## config.mk

```make
export PLATFORM = ihp-sg13g2
export DESIGN_NAME = dual_prio_grant_decoder_flat
export DESIGN_NICKNAME = d
export VERILOG_FILES = /design/src/rtl/dual_prio_grant_decoder_pkg.sv /design/src/rtl/dual_prio_grant_decoder_if.sv /design/src/rtl/dual_prio_grant_decoder_onehot_decode.sv /design/src/rtl/dual_prio_grant_decoder.sv /design/src/flat_wrapper.sv
export SDC_FILE = /design/constraint.sdc
export NUM_CORES = 1
export LEC_CHECK = 0
export CORE_AREA = 22 22 85 88
export CTS_CLUSTER_DIAMETER = 120
export DETAILED_ROUTE_END_ITERATION = 7
export DIE_AREA = 0 0 107 110
export DONT_BUFFER_PORTS = 1
export PLACE_DENSITY = 0.58
export SETUP_SLACK_MARGIN = 0.4
export SLEW_MARGIN = 10
export SYNTH_ARGS = -nofsm -noshare
export SYNTH_HDL_FRONTEND = slang
export SYNTH_SLANG_ARGS = --single-unit
```

## constraint.sdc

```tcl
create_clock -name i_clk -period 1.1 [get_ports i_clk]
set_clock_uncertainty 0.05 [all_clocks]
set_input_delay 0 -clock i_clk [delete_from_list [all_inputs] [get_ports i_clk]]
set_output_delay 0 -clock i_clk [all_outputs]
set_load 0.02 [all_outputs]
```

## src/rtl/dual_prio_grant_decoder_pkg.sv

```systemverilog
// Shared constants, FSM encoding and null-index helper for the
// dual-priority grant decoder.
package dual_prio_pkg;

    localparam int NUM_REQ      = 12;
    localparam int IDX_W        = 4;
    localparam int NULL_IDX_MIN = 12;

    typedef logic [IDX_W-1:0]   idx_t;
    typedef logic [NUM_REQ-1:0] grant_t;

    typedef enum logic [1:0] {
        ST_IDLE         = 2'd0,
        ST_GRANT_FIRST  = 2'd1,
        ST_GRANT_SECOND = 2'd2
    } state_t;

    // Indices at or above NULL_IDX_MIN carry no request.
    function automatic logic is_null(idx_t idx);
        return idx >= IDX_W'(NULL_IDX_MIN);
    endfunction

endpackage

```

## src/rtl/dual_prio_grant_decoder_if.sv

```systemverilog
// Index-pair handshake and grant bus between the priority encoder,
// the grant decoder and the requesters.
interface dual_prio_grant_decoder_if;
    import dual_prio_pkg::*;

    logic   i_valid;
    idx_t   i_first_prio;
    idx_t   i_second_prio;
    logic   o_ready;
    grant_t o_grant;
    idx_t   o_grant_idx;
    logic   o_grant_valid;
    logic   i_grant_ack;
    logic   o_timeout;

    modport master (
        output i_valid,
        output i_first_prio,
        output i_second_prio,
        output i_grant_ack,
        input  o_ready,
        input  o_grant,
        input  o_grant_idx,
        input  o_grant_valid,
        input  o_timeout
    );

    modport slave (
        input  i_valid,
        input  i_first_prio,
        input  i_second_prio,
        input  i_grant_ack,
        output o_ready,
        output o_grant,
        output o_grant_idx,
        output o_grant_valid,
        output o_timeout
    );

endinterface

```

## src/rtl/dual_prio_grant_decoder_onehot_decode.sv

```systemverilog
// Index to one-hot grant decoder; null indices (12..15) decode to zero
// because they match no requester position.
module dual_prio_onehot_decode
    import dual_prio_pkg::*;
(
    input  idx_t   i_idx,
    output grant_t o_onehot
);

    always_comb begin
        o_onehot = '0;
        for (int i = 0; i < NUM_REQ; i++) begin
            o_onehot[i] = (i_idx == IDX_W'(i));
        end
    end

endmodule

```

## src/rtl/dual_prio_grant_decoder.sv

```systemverilog
// Serialises a (first, second) priority index pair into one-hot grants.
// Optional grant hold limit: define DUAL_PRIO_TIMEOUT_EN.
module dual_prio_grant_decoder
    import dual_prio_pkg::*;
#(
    parameter int TIMEOUT_CYCLES = 16
) (
    input  logic                       i_clk,
    input  logic                       i_reset,
    dual_prio_grant_decoder_if.slave   io_bus
);

    state_t r_state;
    state_t w_state_nxt;
    idx_t   r_first;
    idx_t   r_second;
    idx_t   w_act_idx;
    grant_t w_onehot;
    logic   w_grant_valid;
    logic   w_adv;
    logic   w_timeout;

    assign w_grant_valid = (r_state != ST_IDLE);
    assign w_adv = w_grant_valid && (io_bus.i_grant_ack || w_timeout);
    assign w_act_idx = (r_state == ST_GRANT_SECOND) ? r_second : r_first;

`ifdef DUAL_PRIO_TIMEOUT_EN
    localparam int CNT_W = $clog2(TIMEOUT_CYCLES + 1);

    logic [CNT_W-1:0] r_cnt;
    logic             r_timeout;

    // An ack in the limit cycle takes precedence over the drop.
    assign w_timeout = w_grant_valid && !io_bus.i_grant_ack
                    && (r_cnt == CNT_W'(TIMEOUT_CYCLES - 1));

    always_ff @(posedge i_clk) begin
        if (i_reset) begin
            r_cnt     <= '0;
            r_timeout <= 1'b0;
        end else begin
            r_timeout <= w_timeout;
            if (w_adv || !w_grant_valid) begin
                r_cnt <= '0;
            end else begin
                r_cnt <= r_cnt + CNT_W'(1);
            end
        end
    end

    assign io_bus.o_timeout = r_timeout;
`else
    logic [31:0] w_unused_timeout;

    assign w_unused_timeout = TIMEOUT_CYCLES;
    assign w_timeout        = 1'b0;
    assign io_bus.o_timeout = 1'b0;
`endif

    always_ff @(posedge i_clk) begin
        if (i_reset) begin
            r_state <= ST_IDLE;
        end else begin
            r_state <= w_state_nxt;
        end
    end

    always_ff @(posedge i_clk) begin
        if (i_reset) begin
            r_first  <= '0;
            r_second <= '0;
        end else if (r_state == ST_IDLE && io_bus.i_valid) begin
            r_first  <= io_bus.i_first_prio;
            r_second <= io_bus.i_second_prio;
        end
    end

    always_comb begin
        w_state_nxt = r_state;
        unique case (r_state)
            ST_IDLE: begin
                if (io_bus.i_valid) begin
                    if (!is_null(io_bus.i_first_prio)) begin
                        w_state_nxt = ST_GRANT_FIRST;
                    end else if (!is_null(io_bus.i_second_prio)) begin
                        w_state_nxt = ST_GRANT_SECOND;
                    end
                end
            end
            ST_GRANT_FIRST: begin
                // A duplicate second index would re-grant the same requester.
                if (w_adv) begin
                    if (!is_null(r_second) && r_second != r_first) begin
                        w_state_nxt = ST_GRANT_SECOND;
                    end else begin
                        w_state_nxt = ST_IDLE;
                    end
                end
            end
            ST_GRANT_SECOND: begin
                if (w_adv) begin
                    w_state_nxt = ST_IDLE;
                end
            end
            default: w_state_nxt = ST_IDLE;
        endcase
    end

    dual_prio_onehot_decode u_decode (
        .i_idx    (w_act_idx),
        .o_onehot (w_onehot)
    );

    always_comb begin
        io_bus.o_ready       = 1'b0;
        io_bus.o_grant_valid = 1'b0;
        io_bus.o_grant       = '0;
        io_bus.o_grant_idx   = '0;
        unique case (r_state)
            ST_IDLE: begin
                io_bus.o_ready = 1'b1;
            end
            ST_GRANT_FIRST, ST_GRANT_SECOND: begin
                io_bus.o_grant_valid = 1'b1;
                io_bus.o_grant       = w_onehot;
                io_bus.o_grant_idx   = w_act_idx;
            end
            default: begin
                io_bus.o_ready = 1'b0;
            end
        endcase
    end

endmodule
```

## src/flat_wrapper.sv

```systemverilog
// flat-port wrapper written by rule: the top's interface ports become plain ports
module dual_prio_grant_decoder_flat import dual_prio_pkg::*;
#(
    parameter int TIMEOUT_CYCLES = 16
)
  (i_clk, i_reset, io_bus_i_valid, io_bus_i_first_prio, io_bus_i_second_prio, io_bus_i_grant_ack, io_bus_o_ready, io_bus_o_grant, io_bus_o_grant_idx, io_bus_o_grant_valid, io_bus_o_timeout);
  dual_prio_grant_decoder_if io_bus_i ();
  input  logic i_clk;
  input  logic i_reset;
  input wire logic [$bits(io_bus_i.i_valid)-1:0] io_bus_i_valid;
  input wire logic [$bits(io_bus_i.i_first_prio)-1:0] io_bus_i_first_prio;
  input wire logic [$bits(io_bus_i.i_second_prio)-1:0] io_bus_i_second_prio;
  input wire logic [$bits(io_bus_i.i_grant_ack)-1:0] io_bus_i_grant_ack;
  output wire logic [$bits(io_bus_i.o_ready)-1:0] io_bus_o_ready;
  output wire logic [$bits(io_bus_i.o_grant)-1:0] io_bus_o_grant;
  output wire logic [$bits(io_bus_i.o_grant_idx)-1:0] io_bus_o_grant_idx;
  output wire logic [$bits(io_bus_i.o_grant_valid)-1:0] io_bus_o_grant_valid;
  output wire logic [$bits(io_bus_i.o_timeout)-1:0] io_bus_o_timeout;
  assign io_bus_i.i_valid = io_bus_i_valid;
  assign io_bus_i.i_first_prio = io_bus_i_first_prio;
  assign io_bus_i.i_second_prio = io_bus_i_second_prio;
  assign io_bus_i.i_grant_ack = io_bus_i_grant_ack;
  assign io_bus_o_ready = io_bus_i.o_ready;
  assign io_bus_o_grant = io_bus_i.o_grant;
  assign io_bus_o_grant_idx = io_bus_i.o_grant_idx;
  assign io_bus_o_grant_valid = io_bus_i.o_grant_valid;
  assign io_bus_o_timeout = io_bus_i.o_timeout;
  dual_prio_grant_decoder #(.TIMEOUT_CYCLES(TIMEOUT_CYCLES)) u_core (.i_clk(i_clk), .i_reset(i_reset), .io_bus(io_bus_i));
endmodule
```

## ihp-sg13g2_excerpts/config.mk

```make
# From ihp-sg13g2/config.mk (excerpt)
# The design's config.mk overrides what is set with ?=.
export DONT_USE_CELLS += \
sg13g2_lgcp_1 \
sg13g2_sighold \
sg13g2_slgcp_1 \
sg13g2_dfrbp_2
export CORE_MARGIN ?= 17.5
export PLACE_DENSITY ?= 0.65
export MIN_ROUTING_LAYER    ?= Metal2
export MAX_ROUTING_LAYER    ?= Metal5
```

## ihp-sg13g2_excerpts/tech.lef

```lef
# From ihp-sg13g2/lef/sg13g2_tech.lef (excerpt)
LAYER Metal1
  TYPE ROUTING ;
  DIRECTION HORIZONTAL ;
  PITCH 0.42 ;
  WIDTH 0.16 ;
END Metal1
LAYER Metal2
  TYPE ROUTING ;
  DIRECTION VERTICAL ;
  PITCH 0.48 ;
  WIDTH 0.20 ;
END Metal2
LAYER Metal3
  TYPE ROUTING ;
  DIRECTION HORIZONTAL ;
  PITCH 0.42 ;
  WIDTH 0.20 ;
END Metal3
LAYER Metal4
  TYPE ROUTING ;
  DIRECTION VERTICAL ;
  PITCH 0.48 ;
  WIDTH 0.20 ;
END Metal4
LAYER Metal5
  TYPE ROUTING ;
  DIRECTION HORIZONTAL ;
  PITCH 0.42 ;
  WIDTH 0.20 ;
END Metal5
# From ihp-sg13g2/lef/sg13g2_stdcell.lef (excerpt)
SITE CoreSite
  CLASS CORE ;
  SIZE 0.48 BY 3.78 ;
END CoreSite
```

## ihp-sg13g2_excerpts/setRC.tcl

```tcl
# From ihp-sg13g2/setRC.tcl (excerpt)
# kohm/um and pF/um, for estimates until the routed wires are extracted.
set_layer_rc -layer Metal2 -resistance 2.53519E-03 -capacitance 1.69121E-04
set_layer_rc -layer Metal3 -resistance 1.54329E-03 -capacitance 1.82832E-04
set_layer_rc -layer Metal4 -resistance 6.31424E-04 -capacitance 1.66454E-04
set_layer_rc -layer Metal5 -resistance 6.84051E-04 -capacitance 8.57431E-05
set_wire_rc -signal -resistance 2.07259E-03 -capacitance 1.73072E-04
set_wire_rc -clock -resistance 2.48603E-03 -capacitance 1.44812E-04
```

## ihp-sg13g2_excerpts/cells.lib

```liberty
/* An excerpt, not the whole library; the values are those that the flow read. It holds, for a
   selection of cell families, the type with the most total area after synthesis of run 1. It also
   covers part of the worst setup path after layout of run 1. Delay tables are given for some arcs
   of that path, cut to the rows and columns near its slews and loads. Where several tables fit an
   arc's edges, the slowest sets its delay; tables that set no delay on this path are left out.
   Everything else is left out. */
/* ihp-sg13g2/lib/sg13g2_stdcell_typ_1p20V_25C.lib */
library (sg13g2_stdcell_typ_1p20V_25C) {
  delay_model : table_lookup;
  capacitive_load_unit (1,pf);
  leakage_power_unit : "1pW";
  time_unit : "1ns";
  voltage_unit : "1V";
  nom_temperature : 25;
  nom_voltage : 1.2;
  operating_conditions (sg13g2_stdcell_typ_1p20V_25C) {
    process : 1;
    temperature : 25;
    voltage : 1.2;
  }
  lu_table_template (TIMING_DELAY_7x7ds1) {
    variable_1 : input_net_transition;
    variable_2 : total_output_net_capacitance;
  }
  cell (sg13g2_a21oi_1) {
    area : 9.072;
    cell_leakage_power : 114.477;
    pin (Y) {
      direction : "output";
      function : "!((A1*A2)+B1)";
    }
    pin (A1) {
      direction : "input";
      capacitance : 0.00301392;
    }
    pin (A2) {
      direction : "input";
      capacitance : 0.00304949;
    }
    pin (B1) {
      direction : "input";
      capacitance : 0.00287829;
    }
  }
  cell (sg13g2_dfrbpq_1) {
    area : 48.9888;
    cell_leakage_power : 510.516;
    pin (Q) {
      direction : "output";
      function : "IQ";
    }
    pin (CLK) {
      direction : "input";
      capacitance : 0.00276968;
    }
    pin (D) {
      direction : "input";
      capacitance : 0.00141962;
    }
    pin (RESET_B) {
      direction : "input";
      capacitance : 0.00508666;
    }
    ff (IQ,IQN) {
      clear : "RESET_B'";
      clocked_on : "CLK";
      next_state : "D";
    }
  }
  cell (sg13g2_dfrbpq_2) {
    area : 50.8032;
    pin (Q) {
      direction : "output";
      function : "IQ";
      timing () {
        related_pin : "CLK";
        timing_sense : non_unate;
        timing_type : rising_edge;
        cell_rise (TIMING_DELAY_7x7ds1) {
          index_1 ("0.0186, 0.0966, 0.174");
          index_2 ("0.001, 0.0468");
          values ( \
            "0.167479, 0.239245", \
            "0.205028, 0.276785", \
            "0.230715, 0.302456" \
          );
        }
      }
    }
    pin (CLK) {
      direction : "input";
      capacitance : 0.00277906;
    }
    pin (D) {
      direction : "input";
      capacitance : 0.00142328;
    }
    pin (RESET_B) {
      direction : "input";
      capacitance : 0.00513072;
    }
    ff (IQ,IQN) {
      clear : "RESET_B'";
      clocked_on : "CLK";
      next_state : "D";
    }
  }
  cell (sg13g2_mux2_2) {
    area : 19.9584;
    pin (X) {
      direction : "output";
      function : "(!S*A0)+(S*A1)";
      timing () {
        related_pin : "S";
        timing_sense : negative_unate;
        timing_type : combinational;
        when : "(A0 * !A1)";
        cell_fall (TIMING_DELAY_7x7ds1) {
          index_1 ("0.0186, 0.0966");
          index_2 ("0.001, 0.0468");
          values ( \
            "0.15996, 0.238554", \
            "0.193317, 0.272163" \
          );
        }
      }
    }
    pin (A0) {
      direction : "input";
      capacitance : 0.00277208;
    }
    pin (A1) {
      direction : "input";
      capacitance : 0.00287527;
    }
    pin (S) {
      direction : "input";
      capacitance : 0.00504218;
    }
  }
  cell (sg13g2_nand2_1) {
    area : 7.2576;
    cell_leakage_power : 81.2456;
    pin (Y) {
      direction : "output";
      function : "!(A*B)";
    }
    pin (A) {
      direction : "input";
      capacitance : 0.00288593;
    }
    pin (B) {
      direction : "input";
      capacitance : 0.00297812;
    }
  }
  cell (sg13g2_nor2_1) {
    area : 7.2576;
    cell_leakage_power : 82.9235;
    pin (Y) {
      direction : "output";
      function : "!(A+B)";
    }
    pin (A) {
      direction : "input";
      capacitance : 0.00304068;
    }
    pin (B) {
      direction : "input";
      capacitance : 0.00291906;
    }
  }
  cell (sg13g2_nor2_2) {
    area : 10.8864;
    pin (Y) {
      direction : "output";
      function : "!(A+B)";
      timing () {
        related_pin : "B";
        timing_sense : negative_unate;
        timing_type : combinational;
        cell_rise (TIMING_DELAY_7x7ds1) {
          index_1 ("0.0186, 0.0966, 0.174");
          index_2 ("0.0234, 0.039");
          values ( \
            "0.0993172, 0.144975", \
            "0.133242, 0.179925", \
            "0.161613, 0.212425" \
          );
        }
      }
    }
    pin (A) {
      direction : "input";
      capacitance : 0.00580332;
    }
    pin (B) {
      direction : "input";
      capacitance : 0.00560432;
    }
  }
  cell (sg13g2_nor2b_2) {
    area : 12.7008;
    pin (Y) {
      direction : "output";
      function : "!(A+!B_N)";
      timing () {
        related_pin : "B_N";
        timing_sense : positive_unate;
        timing_type : combinational;
        cell_rise (TIMING_DELAY_7x7ds1) {
          index_1 ("0.0186, 0.0966, 0.174");
          index_2 ("0.001, 0.0468");
          values ( \
            "0.0785573, 0.213982", \
            "0.116584, 0.252127", \
            "0.14183, 0.278166" \
          );
        }
      }
    }
    pin (A) {
      direction : "input";
      capacitance : 0.00567165;
    }
    pin (B_N) {
      direction : "input";
      capacitance : 0.00268047;
    }
  }
  cell (sg13g2_or2_1) {
    area : 9.072;
    pin (X) {
      direction : "output";
      function : "(A+B)";
      timing () {
        related_pin : "B";
        timing_sense : positive_unate;
        timing_type : combinational;
        cell_fall (TIMING_DELAY_7x7ds1) {
          index_1 ("0.0186, 0.0966, 0.174");
          index_2 ("0.001, 0.0234, 0.039");
          values ( \
            "0.0860163, 0.150795, 0.186651", \
            "0.117977, 0.183621, 0.219802", \
            "0.140645, 0.207804, 0.244218" \
          );
        }
      }
    }
    pin (A) {
      direction : "input";
      capacitance : 0.00246875;
    }
    pin (B) {
      direction : "input";
      capacitance : 0.00229712;
    }
  }
}
```

# Word level (Yosys, flattened, before mapping)
# Cells that the tools add are included.
# W data, S select, Z words.
word_totals:
  ff_bits: 10
  out_inout_bits: 19
  word_cells: 45
  inputBits: 12
classes:
  order_cmp: 3
  eq_ne: 18
  n_reduce_logical: 9
  mux: 12
op_table:
  columns: ["operator", "n"]
  rows:
  - ["$eq A4 B3 Y1 const B", 4]
  - ["$eq A4 B4 Y1 const B", 4]
  - ["$ge A4 B4 Y1 const B", 3]
  - ["$mux W12", 1]
  - ["$mux W2", 6]
  - ["$eq A4 B2 Y1 const B", 2]
  - ["$mux W4", 2]
  - ["$pmux W2 S3", 1]
  - ["$eq A4 B1 Y1 const B", 1]
  - ["$logic_not A4 Y1", 1]
  - ["$ne A2 B1 Y1 const B", 2]
  - ["$ne A4 B4 Y1", 1]
  - ["$reduce_and A4 Y1", 1]
  - ["$logic_and A1 B1 Y1", 3]
  - ["$ne A3 B3 Y1 const B", 1]
  - ["$eq A2 B1 Y1 const B", 1]
  - ["$eq A2 B2 Y1 const B", 1]
  - ["$logic_not A2 Y1", 1]
  - ["$mux W1", 2]
  - ["$ne A2 B2 Y1 const B", 1]
  - ["$reduce_bool A2 Y1", 1]
  - ["$reduce_or A2 Y1", 1]
  - ["$logic_not A1 Y1", 1]

# Depth between registers and ports, before layout
# Gate-level depths: netlist of run 1.
logic_depth:
  word_depth: 6
  depth_mapped: 5
  mapped_depth_nobuf: 4

# Cells and area by module
# A second synthesis of run 1 with hierarchy kept.
hier_totals:
  cells_unflattened: 108
  area_unflattened_um2: 1482.3
by_module_without_submodules:
  columns: ["module", "n_inst", "cells_each", "seq_area_each_um2", "area_per_inst_um2"]
  rows:
  - ["dual_prio_grant_decoder", 1, 91, 489.9, 1288.2]
  - ["dual_prio_onehot_decode", 1, 17, 0.0, 194.1]

# Worst setup path after synthesis of run 1
# Ideal clock, no wire load.
synth_path:
  kind: "flip-flop to output port"
  startpoint: "register u_core.r_state[1]"
  endpoint: "output port io_bus_o_grant[10]"
  required_time_ps: 1050
  n_path_buf: 1
  path_stages_with_launch: 6
  slack_ps: 116
  arrival_ps: 934
  path_cell_list: "dfrbpq_1 -> buf_16 -> nor2b_2 -> mux2_2 -> or2_1 -> nor2_1"
synth_via:
  elab_chain_cells: 4
  word_cells_on_any_way: 6
  classes_between: "3 x eq/ne; 2 x mux; 1 x reduce/logical"
synth_rtl:
  columns: ["item", "line_no", "source"]
  rows:
  - ["start: declaration", "dual_prio_grant_decoder.sv:13", "state_t r_state;"]
  - ["start signal: assignment", "dual_prio_grant_decoder.sv:64", "r_state <= w_state_nxt;"]
  - ["$eq A2 B2 Y1", "dual_prio_grant_decoder.sv:25, dual_prio_grant_decoder.sv:119", null]
  - ["$mux W4", "dual_prio_grant_decoder.sv:25", "assign w_act_idx = (r_state == ST_GRANT_SECOND) ? r_second : r_first;"]
  - ["$eq A4 B4 Y1", "dual_prio_grant_decoder_onehot_decode.sv:13", "o_onehot[i] = (i_idx == IDX_W'(i));"]
  - ["$mux W12 *", "dual_prio_grant_decoder.sv:119", "unique case (r_state)"]
  - ["end: declaration", "flat_wrapper.sv:15", "output wire logic [$bits(io_bus_i.o_grant)-1:0] io_bus_o_grant;"]
# Mark *: on every way between the ends. The rest lies on a longest branch, timed or not.

# Worst setup path after layout of run 1
layout_path:
  startpoint: "register u_core.r_state[1]"
  endpoint: "output port io_bus_o_grant[2]"
layout_via:
  elab_chain_cells: 4
  word_cells_on_any_way: 6
  classes_between: "3 x eq/ne; 2 x mux; 1 x reduce/logical"
layout_rtl:
  columns: ["item", "line_no"]
  rows:
  - ["$eq A2 B2 Y1", "dual_prio_grant_decoder.sv:25, dual_prio_grant_decoder.sv:119"]
  - ["$mux W4", "dual_prio_grant_decoder.sv:25"]
  - ["$eq A4 B2 Y1", "dual_prio_grant_decoder_onehot_decode.sv:13"]
  - ["$mux W12 *", "dual_prio_grant_decoder.sv:119"]
# Marked as above.

# The excerpt's cells in the synthesized netlist of run 1
synth_cell_usage:
  columns: ["cell", "n", "area_um2"]
  rows:
  - ["dfrbpq_1", 10, 489.9]
  - ["nor2_1", 19, 137.9]
  - ["a21oi_1", 14, 127.0]
  - ["nand2_1", 16, 116.1]
  - ["nor2b_2", 2, 25.4]
  - ["mux2_2", 1, 20.0]
  - ["or2_1", 1, 9.1]
  - ["other types (17)", 48, 513.1]
  - ["all cells", 111, 1438.5]

# Slew, load and delay along the final worst setup path of run 1
# Loads are pin plus wire capacitance. Wire resistance can move a delay away from a plain table lookup.
layout_path_start:
  kind: "flip-flop to output port"
  launch_clk_at_ns: 0.1552
layout_path_arcs:
  columns: ["cell", "arc", "edges", "wire_delay_in_ns", "in_slew_ns", "load_cap_pF", "cell_delay_ns", "out_arrival_ns"]
  rows:
  - ["dfrbpq_2", "CLK -> Q", "rise -> rise", 0.0000, 0.0534, 0.0132, 0.2033, 0.3586]
  - ["nor2b_2", "B_N -> Y", "rise -> rise", 0.0002, 0.0404, 0.0151, 0.1309, 0.4896]
  - ["mux2_2", "S -> X", "rise -> fall", 0.0001, 0.0815, 0.0068, 0.1968, 0.6866]
  - ["or2_1", "B -> X", "fall -> fall", 0.0000, 0.0430, 0.0193, 0.1489, 0.8356]
  - ["nor2_2", "B -> Y", "fall -> rise", 0.0002, 0.0767, 0.0259, 0.1316, 0.9674]
layout_path_end:
  arrival_ns: 0.9679
  required_time_ns: 1.0500
  slack_ns: 0.0821

==> results_dict.tcl, run 1 <==
set metrics [dict create \
    yosys-top-cells-count "nor2_1 (19), nand2_1 (16), a21oi_1 (14)" \
    vdd_drop_max_uv 4296 \
    rsz0062_at_grt "yes" \
    hold_depth 3 \
    cts_buffer_depth 2 \
    finalMaxSlewViolations 0 \
    max_freq_mhz 982.4 \
    totalWireLength_um 3613 \
    path_clk_slew_ns 0.05 \
    outcome "completed" \
    wl_metal4_um 95 \
    nWellTaps 0 \
    metal2_length_um 1898 \
    clkSinkCount 10 \
    dp_hpwl_um 2577 \
    portBuffers 0 \
    grt_pass1_wl_um 5572 \
    hold_viol 0 \
    numCtsBuffers 3 \
    synth_warnings 1 \
    via_count 839 \
    start_util 0.3561 \
    maxUsedRoutingLayer "Metal4" \
    start_kind "flop" \
    slew_headroom 0.9327 \
    row_count 17 \
    reg2reg_depth 5 \
    grt_max_degree 11 \
    cp-end-kind "output pin" \
    fp.coreArea_um2 4041 \
    synthFlopType "dfrbpq_1" \
    grt_overflow 0 \
    fill_cells 248 \
    final_core_util 0.4998 \
    drv_fanout 0 \
    antenna_found_initial 0 \
    tightest_slew_ns 0.1689 \
    syn_area_per_cell_um2 12.96 \
    p_leak_uw 0.1368 \
    pin_count 31 \
    syn-cell-area_um2 1439 \
    diodes 0 \
    drtIter0Drc 48 \
    route.detailed.drc 0 \
    yosysSeqAreaShare 0.3406 \
    fin_tns_setup_ns 0 \
    viasPerCell 5.413 \
    die-height_um 110 \
    drtPass1Iterations 4 \
    grt_pass1_vias 879 \
    wl_per_cell_um 23.31 \
    area_growth_pct 40.35 \
    crit_arrival_ns 0.97 \
    place_congestion 0.4940 \
    cts_tree "built" \
    layout-drive-gt1-share 0.3742 \
    finalCriticalPeriod_ns 1.018 \
    layout.nets 168 \
    hp-class "primary input to flop" \
    final_cell_area_um2 2019 \
    drv_cap 0 \
    ys_seq_elements 10 \
    synth_top_area_frac 0.3406 \
    die_area_um2 11770 \
    powerDensity_nw_per_um2 500.8 \
    grt_usage 0.04286 \
    yosysTopAreaCell "dfrbpq_1" \
    dieWidth_um 107 \
    cts_root_buffer "buf_2" \
    placed_area_um2 1531 \
    setup_violations 0 \
    crit_fanout 4 \
    htree_levels 1 \
    synth_most_common_cell "nor2_1" \
    crit_type "flop to output pin" \
    wl_metal3_um 1619 \
    detail-route-antenna-nets 0 \
    ys_types 24 \
    synthCells 111 \
    fin_crit_sh 0.9254 \
    clk_latency_ns 0.16 \
    synth_area_leaders "dfrbpq_1 (34%), nor2_1 (9.6%), a21oi_1 (8.8%)" \
    cp.required_ns 1.05 \
]
[report_power, final]
part	total, uW	switching [uW]	internal [uW]
Combinational	317	166	152
Clock	137	72.9	64.3
Sequential	557	28.4	528
Total	1010	267	744
[cells by family (layout without fill, tap and decap cells)]
family,count (synthesis),after routing,synth area share
other,2,11,0.01009
AND/OR/NAND/NOR,56,56,0.3179
multiplexers,1,1,0.01387
buffers and inverters,13,48,0.1097
flip-flops,10,10,0.3406
AO/OA/AOI/OAI,27,27,0.1877
XOR/XNOR,2,2,0.02018
[layout make-up]
cell class | count | area [um2] | share of cell area
inverters | 8 | 50.80 | 0.02516
clock buffers | 4 | 34.47 | 0.01707
multi-input cells | 86 | 930.8 | 0.4609
flip-flops and latches | 10 | 493.5 | 0.2444
repair buffers | 36 | 430.0 | 0.2129
tie cells | 11 | 79.83 | 0.03953
[final timing paths]
kind,endpoint,from,slack [ns]
min,u_core.r_state[1],io_bus_i_valid,0.01
max reg2reg,u_core.r_state[1],u_core.r_state[0],0.17
min reg2reg,u_core.r_first[1],u_core.r_first[1],0.31
max,io_bus_o_grant[2],u_core.r_state[1],0.08
[routing by layer]
metal   up-vias  GRT usage
Metal1      453          -
Metal2      368     0.1123
Metal3       18    0.06433
Metal4        0          0
Metal5        -          0
[critical path: stages (launching register included)]
cell	delay (ns)
dfrbpq_2	0.20
nor2b_2	0.13
mux2_2	0.20
or2_1	0.15
nor2_2	0.13
[sequential cells by signal, summed over array words and instances (netlist names)]
register and cells:
u_core.r_second 4, u_core.r_first 4, u_core.r_state 2
[per-stage QoR]
stage	power [uW]	std cells	hold WS, ns	setup slack, ns
3_3_place_gp	764.4	118	0.006863	0.1622
6_report	1011	155	0.009582	0.08207
3_5_place_dp	770.7	118	0.008728	0.1455
2_1_floorplan	769.4	120	0.05321	0.1752
5_1_grt	1060	155	0.007631	0.02193
4_1_cts	992.6	153	0.007435	0.08251
[cells in the final DEF (no fill, tap or decap), drive strengths merged]
| cell | instances |
|---|---|
| a21o | 1 |
| a21oi | 14 |
| a221oi | 1 |
| a22oi | 9 |
| and2 | 1 |
| buf | 29 |
| dfrbpq | 10 |
| dlygate4sd3 | 11 |
| inv | 8 |
| mux2 | 1 |
| nand2 | 16 |
| nand2b | 3 |
| nor2 | 19 |
| nor2b | 7 |
| nor3 | 7 |
| o21ai | 2 |
| or2 | 2 |
| or3 | 1 |
| tiehi | 10 |
| tielo | 1 |
| xor2 | 2 |
[what timing repair did]
action / in CTS / in global routing
setup buffers: 20 / 1
endpoints found under the hold margin: 10 / 0
setup endpoints to repair: 28 / 28
resized for setup: 16 / 4
pin swaps: 11 / 9
hold buffers: 11 / 0
Note: power is estimated with default switching activity, not from simulation.
==> run 2: changes to the inputs <==
--- a/config.mk
+++ b/config.mk
@@ -5,12 +5,13 @@
 export SDC_FILE = /design/constraint.sdc
 export NUM_CORES = 1
 export LEC_CHECK = 0
+export ABC_AREA = 1
 export CORE_AREA = 22 22 85 88
 export CTS_CLUSTER_DIAMETER = 120
 export DETAILED_ROUTE_END_ITERATION = 7
 export DIE_AREA = 0 0 107 110
 export DONT_BUFFER_PORTS = 1
-export PLACE_DENSITY = 0.58
+export PLACE_DENSITY = 0.55
 export SETUP_SLACK_MARGIN = 0.4
 export SLEW_MARGIN = 10
 export SYNTH_ARGS = -nofsm -noshare
==> constraint.sdc (replaced) <==
create_clock -name i_clk -period 1.3 [get_ports i_clk]
set_clock_uncertainty 0.05 [all_clocks]
set_input_delay 0 -clock i_clk [delete_from_list [all_inputs] [get_ports i_clk]]
set_output_delay 0 -clock i_clk [all_outputs]
set_load 0.02 [all_outputs]
==> results_dict.tcl, run 2 <==
set metrics [dict create \
    wl_per_cell_um 20.17 \
    grt_max_degree 9 \
    vdd_drop_max_uv 4310 \
    portBuffers 0 \
    ys_seq_elements 10 \
    synthFlopType "dfrbpq_1" \
    p_leak_uw 0.1436 \
    finalPower_uw 1054 \
    layout.nets 165 \
    finalMaxSlewViolations 0 \
    fill_cells 273 \
    min_from "io_bus_i_valid" \
    synth_top_area_frac 0.3755 \
    critPathMaxStageDelay_ns 0.21 \
    area_growth_pct 40.61 \
    grt_overflow 0 \
    diodes 0 \
    powerDensity_nw_per_um2 574.6 \
    cts_buffer_depth 2 \
    ys_types 19 \
    htree_levels 1 \
    row_count 17 \
    rsz0062_at_grt "yes" \
    hold_viol 0 \
    die-height_um 110 \
    via_count 738 \
    drv_cap 0 \
    dieWidth_um 107 \
    yosys-top-cells-count "nand2_1 (23), inv_1 (16), nor2_1 (14)" \
    r2r_end "u_core.r_state[1]" \
    outcome "completed" \
    timing.reg2reg.setup_slack_ns 0.25 \
    nWellTaps 0 \
    synth_warnings 1 \
    totalWireLength_um 3045 \
    finalCriticalPeriod_ns 1.191 \
    layout-drive-gt1-share 0.3046 \
    grt_pass1_wl_um 4716 \
    drtPass1Iterations 4 \
    syn_area_per_cell_um2 11.75 \
    clkSinkCount 10 \
    fin_crit_sh 0.9164 \
    drtIter0Drc 44 \
    start_util 0.3229 \
    cp_slowest_cell "dfrbpq_2" \
    crit_path_cell_trace "inv_4 -> nand2_2 -> buf_1 -> buf_8 -> o21ai_1 -> buf_1 -> nand2_2 -> nor2_2" \
    path_clk_slew_ns 0.06 \
    hp-class "primary input to flop" \
    route.detailed.drc 0 \
    clk_latency_ns 0.16 \
    hold_end "u_core.r_second[2]" \
    synth_most_common_cell "nand2_1" \
    max_freq_mhz 839.4 \
    r2r_start "u_core.r_state[0]" \
    numCtsBuffers 3 \
    reg2reg_depth 7 \
    syn-cell-area_um2 1305 \
    antenna_found_initial 0 \
    cp.required_ns 1.25 \
    tightest_slew_ns 0.2080 \
    final_common_cell "nand2_1" \
    slew_headroom 0.9170 \
    pin_count 31 \
    cp-end-kind "output pin" \
    die_area_um2 11770 \
    yosysSeqAreaShare 0.3755 \
    holdWs_ns 0.01034 \
    dp_hpwl_um 2357 \
    fin_tns_setup_ns 0 \
    hold_depth 3 \
    grt_usage 0.03756 \
    final_cell_mix "nand2_1 (17), nor2_2 (14), inv_1 (13)" \
    viasPerCell 4.887 \
    synth_area_leaders "dfrbpq_1 (38%), nand2_1 (13%), o21ai_1 (8.3%)" \
    fp.coreArea_um2 4041 \
    cts_root_buffer "buf_2" \
    crit_fanout 5 \
    yosysTopAreaCell "dfrbpq_1" \
    cts_tree "built" \
    detail-route-antenna-nets 0 \
    grt_pass1_vias 777 \
    drv_fanout 0 \
    start_kind "flop" \
    crit_arrival_ns 1.14 \
    setup_violations 0 \
    reg_top3 "u_core.r_first x4, u_core.r_second x4, u_core.r_state x2" \
    place_congestion 0.5312 \
    synthCells 111 \
    crit_type "flop to output pin" \
]
-- run 2: cell count changes in the layout (fill, tap and decap cells not counted), sizes merged, moves of 3 or more --
cell   previous run  this run
a21oi            14        10
o21ai             2        12
nor3              7         0
a22oi             9         0
nand3             0         3
inv               8        17
buf              29        23
nand2            16        26
-- run 2: worst max-delay path, delay by kind of cell, from the launching register on --
kind	cells	cell delay, ns
buffers and inverters	4	0.32
AND/OR/NAND/NOR	3	0.31
flip-flops	1	0.21
AO/OA/AOI/OAI	1	0.15
-- run 2: layout make-up --
class                   instances  area (um2)  area share
repair buffers                 30       353.8      0.1929
tie cells                      11       79.83     0.04352
flip-flops and latches         10       493.5      0.2690
inverters                      17       107.1     0.05836
multi-input cells              80       772.9      0.4214
clock buffers                   3       27.22     0.01484
-- run 2: kinds of logic (layout without fill, tap and decap cells) --
kind of cell | count (synthesis) | after routing | share of synthesized area
buffers and inverters | 19 | 50 | 0.08762
AOI/OAI and AO/OA | 22 | 22 | 0.1530
DFF | 10 | 10 | 0.3755
other | 2 | 11 | 0.01113
xor gates and xnor gates | 2 | 2 | 0.02225
and+or+nand+nor | 56 | 56 | 0.3505
-- run 2: repair_timing --
item / in CTS / in global routing
pin swaps: 14 / 19
gates resized for setup: 20 / 9
hold buffers: 10 / 0
endpoints found under the hold margin: 9 / 0
setup buffers: 13 / 3
endpoints found under the setup margin: 24 / 26
-- run 2: metrics by stage --
stage	util	instance area (um2)	cells	worst slack [ns]
after detailed placement	0.3498	1413	122	0.2459
after global placement	0.3498	1413	122	0.2933
after floorplan	-	1406	120	0.3897
after CTS	0.4392	1774	148	0.1208
final	0.4540	1834	151	0.1087
after global routing	0.4540	1834	151	0.01728
-- run 2: worst max-delay path by stage --
stage                      startpoint  slack (ns)            endpoint
floorplan           u_core.r_state[0]        0.39  io_bus_o_grant[11]
global placement    u_core.r_state[1]        0.29   io_bus_o_grant[1]
detailed placement  u_core.r_state[0]        0.25   io_bus_o_grant[8]
CTS                 u_core.r_state[0]        0.12   io_bus_o_grant[7]
global route        u_core.r_state[0]        0.02   io_bus_o_grant[8]
finish              u_core.r_state[0]        0.11  io_bus_o_grant[10]
-- run 2: per-layer routing --
metal | wire length [um] | up-vias | GRT usage | share of wire
Metal2 | 1635 | 304 | 0.1017 | 0.54
Metal1 | - | 423 | - | -
Metal5 | 0 | - | 0 | 0
Metal4 | 64 | 0 | 0 | 0.021
Metal3 | 1345 | 11 | 0.05382 | 0.44
-- run 2: report_power, final --
part / internal, uW / switching, uW
registers: 470 / 19.6
logic: 199 / 257
clock network: 45.9 / 62.2
==> run 3: changes to the inputs <==
--- a/config.mk
+++ b/config.mk
@@ -5,14 +5,14 @@
 export SDC_FILE = /design/constraint.sdc
 export NUM_CORES = 1
 export LEC_CHECK = 0
-export ABC_AREA = 1
 export CORE_AREA = 22 22 85 88
 export CTS_CLUSTER_DIAMETER = 120
 export DETAILED_ROUTE_END_ITERATION = 7
 export DIE_AREA = 0 0 107 110
 export DONT_BUFFER_PORTS = 1
-export PLACE_DENSITY = 0.55
+export PLACE_DENSITY = 0.58
 export SETUP_SLACK_MARGIN = 0.4
+export SKIP_LAST_GASP = 1
 export SLEW_MARGIN = 10
 export SYNTH_ARGS = -nofsm -noshare
 export SYNTH_HDL_FRONTEND = slang
==> results_dict.tcl, run 3 (synthesized netlist as in run 1, its figures left out) <==
set metrics [dict create \
    layout.nets 166 \
    clk_latency_ns 0.17 \
    final_cell_mix "buf_1 (16), nor2_2 (14), nand2_1 (13)" \
    outcome "completed" \
    die_area_um2 11770 \
    holdWs_ns 0.00006978 \
    powerDensity_nw_per_um2 434.5 \
    drv_fanout 0 \
    fin_tns_setup_ns 0 \
    slew_headroom 0.9320 \
    cts_buffer_depth 2 \
    hold_viol 0 \
    drtPass1Iterations 4 \
    viasPerCell 5.588 \
    fin_crit_sh 0.8307 \
    reg_top3 "u_core.r_first x4, u_core.r_second x4, u_core.r_state x2" \
    area_growth_pct 34.80 \
    antenna_found_initial 0 \
    finalMaxSlewViolations 0 \
    vdd_drop_max_uv 2756 \
    grt_usage 0.04223 \
    drv_cap 0 \
    path_clk_slew_ns 0.06 \
    setup_violations 0 \
    start_kind "flop" \
    rsz0062_at_grt "yes" \
    grt_pass1_vias 809 \
    crit_fanout 4 \
    route.detailed.drc 0 \
    crit_arrival_ns 1.03 \
    max_freq_mhz 926.1 \
    wl_metal3_um 1407 \
    grt_overflow 0 \
    diodes 0 \
    clkSinkCount 10 \
    final_common_cell "buf_1" \
    tightest_slew_ns 0.1705 \
    start_util 0.3561 \
    p_leak_uw 0.1400 \
    fp.coreArea_um2 4041 \
    cp-end-kind "output pin" \
    drtIter0Drc 59 \
    portBuffers 0 \
    crit_type "flop to output pin" \
    cts_tree "built" \
    detail-route-antenna-nets 0 \
    wl_per_cell_um 24.22 \
    dp_hpwl_um 2526 \
    fill_cells 255 \
    hp-class "primary input to flop" \
    grt_pass1_wl_um 5227 \
    finalCriticalPeriod_ns 1.080 \
    wl_metal4_um 29 \
    pin_count 31 \
    place_congestion 0.5101 \
    cp.required_ns 1.25 \
    numCtsBuffers 3 \
    grt_max_degree 11 \
    row_count 17 \
    layout-drive-gt1-share 0.3072 \
    via_count 855 \
    nWellTaps 0 \
    cts_root_buffer "buf_2" \
    htree_levels 1 \
    metal2_length_um 2270 \
    totalWireLength_um 3706 \
    dieWidth_um 107 \
    die-height_um 110 \
]
[run 3: cell count changes in the layout (fill, tap and decap cells not counted), moves of 3 or more]
cell,delta
a21oi_1,+3
a22oi_1,+9
buf_1,+4
inv_1,-9
nand2_1,-4
nand2_2,-6
nand3_1,-3
nor2b_1,+3
nor3_1,+3
nor3_2,+4
o21ai_1,-10
[run 3: per-stage QoR]
| step | util | total power (uW) | area [um2] | instances | worst slack (ns) |
|---|---|---|---|---|---|
| 2_1_floorplan | - | 626.6 | 1522 | 120 | 0.3661 |
| 3_3_place_gp | 0.3538 | 626.6 | 1430 | 118 | 0.2762 |
| 4_1_cts | 0.4540 | 815.9 | 1834 | 144 | 0.2276 |
| 5_1_grt | 0.4800 | 878.3 | 1940 | 153 | 0.1485 |
| 6_report | 0.4800 | 842.7 | 1940 | 153 | 0.2202 |
| 3_5_place_dp | 0.3538 | 631.7 | 1430 | 118 | 0.2338 |
[run 3: path summary, 6_finish.rpt]
path                       from            endpoint  slack, ns  cells past startpoint
max           u_core.r_state[1]   io_bus_o_grant[2]       0.22                      4
min reg2reg  u_core.r_second[1]  u_core.r_second[1]       0.32                      2
min              io_bus_i_valid   u_core.r_state[0]    0.00007                      3
max reg2reg   u_core.r_state[0]   u_core.r_state[1]       0.24                      6
[run 3: report_power, final]
part           internal [uW]  switching (uW)  total, uW
Clock                   54.6            68.8        123
Sequential               447            22.7        469
Combinational            115             135        250
[run 3: routing by layer]
layer / GRT usage / vias up / share of wire
Metal5: 0 / - / 0
Metal4: 0 / 0 / 0.0078
Metal3: 0.05287 / 10 / 0.38
Metal2: 0.1242 / 397 / 0.61
Metal1: - / 448 / -
[run 3: layout make-up]
cell class,count,area (um2),area share
clock buffers,4,34.47,0.01777
flip-flops and latches,10,493.5,0.2544
repair buffers,34,391.9,0.2021
tie cells,11,79.83,0.04116
multi-input cells,86,889.1,0.4584
inverters,8,50.80,0.02619
[run 3: repair_timing]
| item | in CTS | in global routing |
|---|---|---|
| setup buffers | 11 | 8 |
| hold buffers | 11 | 0 |
| resized for setup | 23 | 8 |
| setup endpoints to repair | 26 | 27 |
| pin swaps | 14 | 8 |
| endpoints found under the hold margin | 10 | 0 |
[run 3: worst max-delay path, stage by stage, from the launching register on]
cell	delay (ns)
dfrbpq_2	0.22
nor2b_2	0.15
mux2_2	0.20
or2_1	0.16
nor2_2	0.13
